--- src/rtl/branch_resolver.sv ---
// Branch resolution stage: evaluates the branch condition, checks it against
// static BTFN prediction, and issues a redirect/flush on a mispredict.
module branch_resolver #(
  parameter int XLEN  = 32,
  parameter int CNT_W = 32
) (
  input  logic             clk,
  input  logic             rst,
  input  logic             br_valid,
  output logic             br_ready,
  input  logic [2:0]       br_func,
  input  logic [XLEN-1:0]  br_a,
  input  logic [XLEN-1:0]  br_b,
  input  logic [XLEN-1:0]  br_pc,
  input  logic [XLEN-1:0]  br_imm,
  output logic             redir_valid,
  input  logic             redir_ready,
  output logic [XLEN-1:0]  redir_pc,
  output logic             flush,
  output logic             illegal,
  output logic [CNT_W-1:0] cnt_branch,
  output logic [CNT_W-1:0] cnt_mispred
);

  typedef enum logic [1:0] {IDLE, EVAL, REDIRECT} state_t;

  state_t          state, state_nxt;
  logic [2:0]      func_q;
  logic [XLEN-1:0] a_q, b_q, pc_q, imm_q;
  logic            eq, lt, ltu, taken, legal, mispred;

  localparam logic [CNT_W-1:0] CNT_MAX = {CNT_W{1'b1}};

  always_comb begin
    eq    = (a_q == b_q);
    lt    = ($signed(a_q) < $signed(b_q));
    ltu   = (a_q < b_q);
    taken = 1'b0;
    legal = 1'b1;
    case (func_q)
      3'd0:    taken = eq;
      3'd1:    taken = !eq;
      3'd4:    taken = lt;
      3'd5:    taken = !lt;
      3'd6:    taken = ltu;
      3'd7:    taken = !ltu;
      default: legal = 1'b0;
    endcase
    // Backward branches (negative offset) are predicted taken.
    mispred = legal && (taken != imm_q[XLEN-1]);
  end

  always_ff @(posedge clk) begin
    if (rst) state <= IDLE;
    else     state <= state_nxt;
  end

  always_comb begin
    state_nxt = state;
    case (state)
      IDLE:     if (br_valid) state_nxt = EVAL;
      EVAL:     state_nxt = mispred ? REDIRECT : IDLE;
      REDIRECT: if (redir_ready) state_nxt = IDLE;
      default:  state_nxt = IDLE;
    endcase
  end

  assign br_ready    = (state == IDLE);
  assign redir_valid = (state == REDIRECT);

  always_ff @(posedge clk) begin
    if (rst) begin
      func_q      <= '0;
      a_q         <= '0;
      b_q         <= '0;
      pc_q        <= '0;
      imm_q       <= '0;
      redir_pc    <= '0;
      flush       <= 1'b0;
      illegal     <= 1'b0;
      cnt_branch  <= '0;
      cnt_mispred <= '0;
    end else begin
      flush   <= 1'b0;
      illegal <= 1'b0;
      if (state == IDLE && br_valid) begin
        func_q <= br_func;
        a_q    <= br_a;
        b_q    <= br_b;
        pc_q   <= br_pc;
        imm_q  <= br_imm;
      end
      if (state == EVAL) begin
        if (!legal) begin
          illegal <= 1'b1;
        end else begin
          if (cnt_branch != CNT_MAX) cnt_branch <= cnt_branch + CNT_W'(1);
          if (mispred) begin
            if (cnt_mispred != CNT_MAX) cnt_mispred <= cnt_mispred + CNT_W'(1);
            redir_pc <= taken ? (pc_q + imm_q) : (pc_q + XLEN'(4));
            // Flush is raised only on entry to REDIRECT, so it is a single pulse.
            flush    <= 1'b1;
          end
        end
      end
    end
  end

endmodule

--- config.mk ---
export PLATFORM = asap7
export DESIGN_NAME = branch_resolver
export DESIGN_NICKNAME = d
export VERILOG_FILES = /design/src/rtl/branch_resolver.sv
export SDC_FILE = /design/constraint.sdc
export NUM_CORES = 1
export LEC_CHECK = 0
export ABC_AREA = 1
export BUFFER_PORTS_ARGS = -buffer_cell BUFx2_ASAP7_75t_R
export CORE_UTILIZATION = 45
export CORNER = TC
export CTS_CLUSTER_SIZE = 28
export DETAILED_ROUTE_END_ITERATION = 12
export MAX_ROUTING_LAYER = M5
export PLACE_DENSITY_LB_ADDON = 0.1
export SLEW_MARGIN = 20
export SYNTH_ARGS = -nofsm -noshare
export SYNTH_HDL_FRONTEND = slang
export SYNTH_SLANG_ARGS = --single-unit
--- constraint.sdc ---
# times in ps, capacitances in fF
create_clock -name clk -period 1150 [get_ports clk]
set_input_delay 57.5 -clock clk [delete_from_list [all_inputs] [get_ports clk]]
set_output_delay 57.5 -clock clk [all_outputs]
set_load 0.5 [all_outputs]
==> results by group, run 1 <==
Status
  • Status: complete, no violations

Detailed routing
  • Final WL: roughly 5 mm
  • DR vias: between 15000 and 20000
  • Vias per cell: a little under 7
  • Antenna viol nets, final: 0
  • Routed len/inst: just over 2 microns
  • Final routed DRC violation total: 0
  • Drt first pass iters: 4
  • Initial DRC count: ~180

Power and ir drop
  • Part of the power in combinational logic: 33.3%
  • Leakage power: 0.240 uW
  • Switching share of total power: approximately 33%
  • NetSw: 243 uW
  • Peak VDD IR: between 1 and 1.5 mV
  • P_int: about 500 uW
  • PwrDens: between 2000 and 3000 nW/um^2
  • Total power: between 700 and 800 uW
  • Clock share of power: 28.4%
  • Seq pwr share: 38.3%

Die
  • Die W: 24.8 microns
  • Die area: a little over 600 sq um
  • Core box area: approximately 520 sq um
  • IO Count: between 200 and 250
  • Die height: between 20 and 25 microns
  • Row count: 84
  • Starting Density: between 40% and 50%

GRT
  • Largest net degree at the start of global routing: 130
  • Vias in the first global route: approximately 16000
  • First-pass GRT wire length: 7.84 mm
  • GRT Total Usage: about an eighth
  • GRT overflow: 0

Clocking
  • TritonCTS clock tree: done
  • Root Buffer: BUFx8
  • Clock sink count: ~230
  • Setup Fix Bufs, Post-CTS: 0
  • Num CTS Buffers: 16
  • Clk buf depth: 3
  • Clock Pin Slew Worst Setup and Hold Paths: 15 ps
  • Worst-skew pair later-pin latency: around 86 ps
  • H-tree depth: 1

Synthesis
  • Post-synthesis cell count: 1959
  • Avg Synthesized Cell Area: ~0.12 sq um
  • Cell variety after synth: 41
  • Net Count, Synth: 2095
  • Post-synthesis sequential area ratio: 28.7%
  • Synth Register Bits: ~230
  • Mapped Area: about 230 sq um
  • Synth warnings: 1

Timing
  • Setup TNS: 0 ps
  • Final period utilization: roughly half
  • Unrepaired setup endpoints after global routing: no
  • Final Setup Violations: 0
  • Final Slew Violations: 0
  • Max-slew headroom: between 30% and 40%
  • Skew final: between 8 and 9 ps
  • Hold Fails Final Rpt: 0
  • Fmax: 1680 MHz
  • Minimum clock period: between 500 and 600 ps
  • Measured slew at the worst slew-check pin: 223 ps

Cells and area
  • Leading cell type in the layout, fill and taps excluded: BUFx2
  • Syn-to-layout area delta: 14.4%
  • Final nets: between 2000 and 2500
  • Final core occ: 51.9%
  • Most frequent cells in the layout: 368 x BUFx2, 277 x INVx1, 245 x OA21x2
  • Antenna Cells: 0
  • Number of fill cells in the layout: around 2800
  • Share of post-route cells with drive strength above 1: roughly 39%
  • Post-Layout Cell Count: ~2400

Worst hold path
  • Min-Delay Path Class: in2reg
  • WHS Path Cells: 3

Placed design
  • Gpl congestion: about 0.63
  • Placed Cells incl. Taps: approximately 2300
  • I/O Buffers: about 230
  • DP HPWL: ~3.7 mm

Worst setup path
  • Worst EP required: roughly 1200 ps
  • CP Launch Type: flop
  • Flop2flop setup slack: approximately 560 ps
  • Critical Path AT: around 660 ps
  • WS Path Type: reg2reg
  • CP endpoint kind: flop
  • Crit-path max FO: 32
  • R2R cell count: 13

Job
  • Max_cap viols: 0
[final cells by class]
type | count | area (sq um) | area share, %
multi-input cells | 1353 | 147 | 54.9
repair buffers | 381 | 29.4 | 11.0
clock inverters | 5 | 0.452 | 0.169
inverters | 285 | 12.6 | 4.72
well taps | 168 | 4.90 | 1.83
clock buffers | 23 | 6.21 | 2.32
flip-flops and latches | 231 | 67.4 | 25.1
[worst max-delay path: stages, from the launching register on]
cell,delay [ps]
DFFHQNx1,68
NOR2x1,25
NAND2x1,21
OR4x1,44
NOR2x1,23
AND3x1,43
AND4x2,54
NAND2x1,23
NOR2x2,22
NAND3x2,11
BUFx3,61
INVx2,121
OAI21x1,26
AOI21x1,15
[Yosys cell counts, drive strengths merged]
| library cell | instances | share of area, % |
|---|---|---|
| OR4 | 3 | 0.13 |
| DFFHQN | 231 | 29 |
| NOR2 | 200 | 7.6 |
| AO21 | 76 | 2.8 |
| NAND2 | 192 | 7.2 |
| BUF | 90 | 3.1 |
| MAJ | 4 | 0.22 |
| AND4 | 6 | 0.27 |
| OA21 | 245 | 11 |
| AOI22 | 1 | 0.062 |
| AOI221 | 1 | 0.087 |
| AO221 | 1 | 0.062 |
| XNOR2 | 47 | 3.2 |
| INV | 285 | 5.4 |
| OAI21 | 111 | 5.5 |
| OR3 | 5 | 0.19 |
| FA | 1 | 0.087 |
| XOR2 | 112 | 7.7 |
| OR5 | 1 | 0.050 |
| AND2 | 64 | 2.4 |
| AOI211 | 4 | 0.30 |
| OAI22 | 1 | 0.062 |
| AND5 | 2 | 0.10 |
| NOR3 | 4 | 0.27 |
| AND3 | 63 | 2.4 |
| AOI21 | 164 | 8.2 |
| NAND3 | 45 | 3.1 |
[routing by layer]
metal  vias to the layer above  GRT usage [%]  wire length, microns
M3                         576           18.9                  2300
M1                        6880              -                     -
M6                           0              -                     0
M4                         141           1.87                   306
M2                        8875           24.2                  2210
M5                           0           1.82                   135
M7                           -              -                     0
[kinds of logic after synthesis]
kind of cell,Yosys count,synth area share [%]
buf+inv,375,8.48
xor+xnor,159,10.9
flops,231,28.7
fa+ha+maj,5,0.311
compound gates,604,27.8
simple gates,585,23.8
[stage by stage]
stage	area (sq um)	setup WS [ps]	hold WS (ps)
floorplan	234	727	50.2
global placement	250	574	52.3
detailed placement	250	564	52.0
CTS	267	557	3.44
global route	268	528	4.22
finish	268	556	9.79
[final timing paths]
path,from,to
hold reg to reg,redir_pc[10],redir_pc[10]
setup reg to reg,cnt_mispred[0],cnt_mispred[6]
setup / recovery,cnt_mispred[0],cnt_mispred[6]
hold / removal,br_valid,state[0]
[power by group through the flow]
| stage | combinational [uW] | clock (uW) | sequential (uW) |
|---|---|---|---|
| 2_1_floorplan | 209 | 0 | 285 |
| 5_1_grt | 258 | 218 | 282 |
| 3_5_place_dp | 235 | 0 | 289 |
| 3_3_place_gp | 234 | 0 | 289 |
| 6_report | 244 | 208 | 281 |
| 4_1_cts | 243 | 212 | 282 |
[registers in the layout, indices dropped and copies added, names as in the netlist, 3 cells and up]
signal and count:
a_q 32, b_q 32, cnt_branch 32, cnt_mispred 32
imm_q 32, pc_q 32, redir_pc 32, func_q 3
[timing repair]
| action | 4_1_cts | 5_1_grt |
|---|---|---|
| resized for setup | 0 | 0 |
| hold endpoints to repair | 133 | 0 |
| hold buffers | 133 | 0 |
Power figures use the tool's default switching activity.
==> run 2, diff against run 1 <==
clock period = 545 ps   (was 1150 ps; I/O delays follow)
==> results by group, run 2 (synthesized netlist as in run 1, its figures left out) <==
Status
  • Status: complete, no violations

Detailed routing
  • DR vias: 17800 (+8.0%)
  • Final routed DRC violation total: 0 (unchanged)
  • Final WL: 5.18 mm (+4.6%)
  • Drt first pass iters: 5 (+1)
  • Routed len/inst: 1.91 microns (-5.7%)
  • Initial DRC count: 223 (+23%)
  • Antenna viol nets, final: 0 (unchanged)
  • Vias per cell: 6.56 (-2.6%)

Clocking
  • Worst-skew pair later-pin latency: 87 ps (about the same)
  • TritonCTS clock tree: done
  • Clock sink count: 231 (unchanged)
  • Num CTS Buffers: 16 (unchanged)
  • Resize count post-CTS: 0 (unchanged)
  • Clk buf depth: 3 (unchanged)
  • Root Buffer: BUFx8
  • H-tree depth: 1 (unchanged)
  • Clock Pin Slew Worst Setup and Hold Paths: 17 ps (+2 ps)

Worst setup path
  • Flop2flop setup slack: 60 ps (-496 ps)
  • WS Path Type: reg2reg
  • Reg-to-Reg Start: cnt_mispred[0]
  • Crit path to: cnt_mispred[1]
  • CP endpoint kind: flop
  • Worst EP required: 619 ps (-594 ps)
  • Crit-path max FO: 31 (-3.1%)
  • CP startpoint: cnt_mispred[0]
  • Crit Reg-Reg Endpoint: cnt_mispred[1]
  • CP Launch Type: flop
  • Critical Path AT: 559 ps (-98 ps)
  • R2R cell count: 12 (-1)

Timing
  • Max-slew headroom: 46.7% (+17 points)
  • Unrepaired setup endpoints after global routing: no
  • Minimum clock period: 485 ps (-109 ps)
  • Measured slew at the worst slew-check pin: 170 ps (-53.0 ps)
  • Final Setup Violations: 0 (unchanged)
  • Skew final: 8.42 ps (-0.0635 ps)
  • Setup TNS: 0 ps (unchanged)
  • Fmax: 2060 MHz (+23%)
  • Final Slew Violations: 0 (unchanged)
  • Final period utilization: 89.0% (+37 points)
  • Hold Fails Final Rpt: 0 (unchanged)

GRT
  • Largest net degree at the start of global routing: 95 (-27%)
  • First-pass GRT wire length: 8.30 mm (+5.9%)
  • Vias in the first global route: 17300 (+11%)
  • GRT Total Usage: 13.2% (+0.66 points)
  • GRT overflow: 0 (unchanged)

Cells and area
  • Syn-to-layout area delta: 22.8%
  • Final nets: 2673 (+11%)
  • Leading cell type in the layout, fill and taps excluded: BUFx2
  • Non-Filler Cell Area, Final: 288 sq um (+7.3%)
  • Antenna Cells: 0 (unchanged)
  • Share of post-route cells with drive strength above 1: 45.7% (+6.4 points)
  • Most frequent cells in the layout: 633 x BUFx2, 277 x INVx1, 245 x OA21x2

Placed design
  • I/O Buffers: 234 (unchanged)
  • Gpl congestion: 0.655 (+3.9%)
  • DP HPWL: 3.74 mm (+1.7%)
  • DP Area: 251 sq um (+0.34%)

Die
  • IO Count: 235 (unchanged)
  • Starting Density: 45.3% (unchanged)
  • Die area: 616 sq um (unchanged)
  • Die W: 24.8 microns (unchanged)
  • Core box area: 517 sq um (unchanged)
  • Die height: 24.8 microns (unchanged)
  • Row count: 84 (unchanged)

Worst hold path
  • Min-Delay Path Class: in2reg
  • WHS Path Cells: 4 (+1)

Power and ir drop
  • Leakage power: 0.262 uW (+9.1%)
  • Peak VDD IR: 2.74 mV (+140%)
  • PwrDens: 5540 nW/um^2 (+100%)

Job
  • Max_cap viols: 0 (unchanged)
[run 2: metrics by stage]
stage                     std cells  worst slack [ps]  total power, uW  util [%]  hold slack (ps)
after floorplan                1959               122             1040         -             29.8
after global placement         2286              78.2             1100      48.6             51.8
after detailed placement       2286              72.5             1110      48.6             52.2
after CTS                      2709              59.0             1600      55.5           0.0121
after global routing           2714              37.9             1650      55.7             9.66
final                          2714              60.0             1590      55.7             9.14
[run 2: per-layer routing]
metal	vias up	share of wire [%]	wire length, microns	track usage [%]
M7	-	0	0	-
M5	0	2.6	137	1.83
M3	658	47	2440	20.6
M6	0	0	0	-
M4	148	6.2	320	1.72
M2	9574	44	2290	24.9
M1	7416	-	-	-
[run 2: report_power, final]
part | total (uW) | switching [uW] | internal [uW]
clock | 443 | 191 | 252
sequential | 594 | 41.6 | 552
combinational | 556 | 287 | 268
[run 2: what timing repair did]
item                                   CTS  global route
endpoints found under the hold margin  133             3
hold buffers                           396             3
setup endpoints to repair                0             0
setup buffers                            0             0
[run 2: final cells by class]
cell class,count,area [sq um]
clock inverters,1,0.117
flip-flops and latches,231,67.4
inverters,285,12.6
clock buffers,26,6.60
well taps,168,4.90
repair buffers,650,49.0
multi-input cells,1353,147
fillers,2931,229
[run 2: worst min-delay path by stage]
stage                            start           end  slack [ps]
after CTS                     br_pc[6]       pc_q[6]        0.01
after global routing          br_a[25]       a_q[25]          10
after detailed placement  redir_pc[10]  redir_pc[10]          52
final                              rst       a_q[22]           9
after global placement        br_valid      state[0]          52
after floorplan               br_valid      state[0]          30
[run 2: worst max-delay path, cell delays in order (launching register included)]
cell	delay (ps)
DFFHQNx1	68
NOR2x1	24
NAND2x1	19
OR4x1	43
NOR2x1	23
AND3x1	43
AND4x2	53
NAND2x1	22
NOR2x2	22
NAND3x2	13
BUFx3	55
NAND3x1	45
AOI21x1	15
==> run 3, diff against run 2 <==
CTS_BUF_LIST = BUFx4_ASAP7_75t_R BUFx8_ASAP7_75t_R   (was default)
PLACE_DENSITY = 0.69   (was default)
PLACE_DENSITY_LB_ADDON = default   (was 0.1)
==> results by group, run 3 (synthesized netlist as in run 1, its figures left out) <==
Worst setup path
  • Crit Reg-Reg Endpoint: redir_pc[10]
  • Critical Path AT: 570 ps (+11 ps)
  • Flop2flop setup slack: 47 ps (-13 ps)
  • Reg-to-Reg Start: b_q[26]
  • CP Launch Type: flop
  • Crit-path max FO: 65 (+110%)
  • CP startpoint: b_q[26]
  • WS Path Type: reg2reg
  • CP endpoint kind: flop
  • Crit path to: redir_pc[10]
  • Worst EP required: 616 ps (-2 ps)
  • R2R cell count: 16 (+4)

GRT
  • GRT overflow: 0 (unchanged)
  • Vias in the first global route: 17400 (+0.66%)
  • GRT Total Usage: 13.2% (-0.018 points)
  • First-pass GRT wire length: 8.30 mm (about the same)
  • Largest net degree at the start of global routing: 98 (+3.2%)

Cells and area
  • Antenna Cells: 0 (unchanged)
  • Syn-to-layout area delta: 23.4%
  • Post-Layout Cell Count: 2742 (+1.0%)
  • Leading cell type in the layout, fill and taps excluded: BUFx2
  • Most frequent cells in the layout: 633 x BUFx2, 277 x INVx1, 245 x OA21x2
  • Number of fill cells in the layout: 2735 (-6.7%)
  • Non-Filler Cell Area, Final: 289 sq um (+0.49%)
  • Final nets: 2687 (+0.52%)
  • Share of post-route cells with drive strength above 1: 46.3% (+0.59 points)

Timing
  • Final Setup Violations: 0 (unchanged)
  • Hold Fails Final Rpt: 0 (unchanged)
  • Fmax: 2010 MHz (-2.7%)
  • Max-slew headroom: 21.8% (-25 points)
  • Final Slew Violations: 0 (unchanged)
  • Unrepaired setup endpoints after global routing: no
  • Final period utilization: 91.5% (+2.5 points)
  • Measured slew at the worst slew-check pin: 250 ps (+79.9 ps)
  • Skew final: 7.74 ps (-0.671 ps)
  • Setup TNS: 0 ps (unchanged)
  • Minimum clock period: 498 ps (+13.5 ps)

Clocking
  • Num CTS Buffers: 31 (+15)
  • Clk buf depth: 3 (unchanged)
  • Clock Pin Slew Worst Setup and Hold Paths: 15 ps (-2 ps)
  • Root Buffer: BUFx8
  • Clock sink count: 231 (unchanged)
  • TritonCTS clock tree: done
  • H-tree depth: 1 (unchanged)
  • Worst-skew pair later-pin latency: 89 ps (+2 ps)
  • Resize count post-CTS: 0 (unchanged)

Detailed routing
  • Wire length on M2: 2.13 mm (-6.9%)
  • Routed len/inst: 1.90 microns (-0.37%)
  • Vias per cell: 6.57 (+0.25%)
  • Drt first pass iters: 4 (-1)
  • M3 wire length: 2.51 mm (+3.0%)
  • Antenna viol nets, final: 0 (unchanged)
  • Final WL: 5.21 mm (+0.66%)
  • M4 routed WL: 407 microns (+27%)
  • DR vias: 18000 (+1.3%)
  • Top routing layer used: M5
  • Initial DRC count: 226 (+1.3%)
  • Final routed DRC violation total: 0 (unchanged)

Power and ir drop
  • PwrDens: 5660 nW/um^2 (+2.2%)
  • Clock share of power: 29.6% (+1.8 points)
  • NetSw: 525 uW (+1.0%)
  • Seq pwr share: 36.4% (-0.9 points)
  • P_int: 1110 uW (+3.6%)
  • Part of the power in combinational logic: 34.0% (-0.9 points)
  • Leakage power: 0.262 uW (about the same)
  • Peak VDD IR: 1.82 mV (-34%)
  • Switching share of total power: 32.1% (-0.55 points)

Die
  • Starting Density: 45.3% (unchanged)
  • Die W: 24.8 microns (unchanged)
  • IO Count: 235 (unchanged)
  • Die height: 24.8 microns (unchanged)
  • Die area: 616 sq um (unchanged)
  • Core box area: 517 sq um (unchanged)
  • Row count: 84 (unchanged)

Placed design
  • Gpl congestion: 0.632 (-3.4%)
  • I/O Buffers: 234 (unchanged)
  • Placed Cells incl. Taps: 2285 (-0.044%)
  • DP Area: 251 sq um (about the same)
  • DP HPWL: 3.77 mm (+0.72%)

Worst hold path
  • Min-Delay Path Class: in2reg

Job
  • Max_cap viols: 0 (unchanged)

Status
  • Status: complete, no violations
## run 3: power by group through the flow
| stage | Combinational (uW) | Clock [uW] | Sequential [uW] |
|---|---|---|---|
| final | 557 | 484 | 595 |
| after CTS | 555 | 489 | 595 |
| after floorplan | 442 | 0 | 602 |
| after detailed placement | 495 | 0 | 610 |
| after global placement | 493 | 0 | 609 |
| after global routing | 584 | 508 | 597 |
## run 3: layer usage
layer  GRT usage [%]  up-vias
M6                 -        0
M2              23.9     9664
M4              1.91      170
M1                 -     7458
M5              2.23        0
M3              21.0      732
M7                 -        -
## run 3: per-stage QoR
stage	hold slack [ps]	setup WS [ps]	util (%)	power [uW]
after floorplan	29.8	122	-	1040
after global placement	52.2	73.3	48.5	1100
after detailed placement	53.1	68.3	48.5	1110
after CTS	1.01	68.5	55.9	1640
after global routing	0.784	41.4	55.9	1690
final	7.62	46.5	55.9	1640
## run 3: worst min-delay path by stage
stage	from	to	slack, ps	cells past startpoint
after floorplan	br_valid	state[0]	30	1
after global placement	br_valid	state[0]	52	2
after detailed placement	br_valid	state[0]	53	2
after CTS	br_pc[2]	pc_q[2]	1	4
after global routing	br_pc[2]	pc_q[2]	0.8	4
final	br_pc[2]	pc_q[2]	8	4
## run 3: cell type report
type / instances / area (sq um) / area share, %
multi-input combinational: 1353 / 147 / 50.9
sequential: 231 / 67.4 / 23.3
timing repair buffer: 649 / 48.5 / 16.8
inverter: 285 / 12.6 / 4.37
clock buffer: 50 / 8.24 / 2.85
tap: 168 / 4.90 / 1.69
clock inverter: 6 / 0.408 / 0.141
## run 3: worst max-delay path, stage by stage, from the launching register on
cell and delay (ps):
DFFHQNx1 79, XOR2x1 33, NOR2x1 19, INVx1 13, NOR2x1 12, NAND2x1 29, NOR2x1 23, OAI21x1 13
AOI21x1 19, NAND2x2 20, INVx1 16, NOR2x2 23, AOI21x1 15, OAI21x1 20, BUFx6f 40, NAND2x1 33
OAI21x1 18
## run 3: what timing repair did
item | in CTS | in global routing
hold buffers | 400 | 0
endpoints found under the hold margin | 142 | 0
setup buffers | 0 | 0
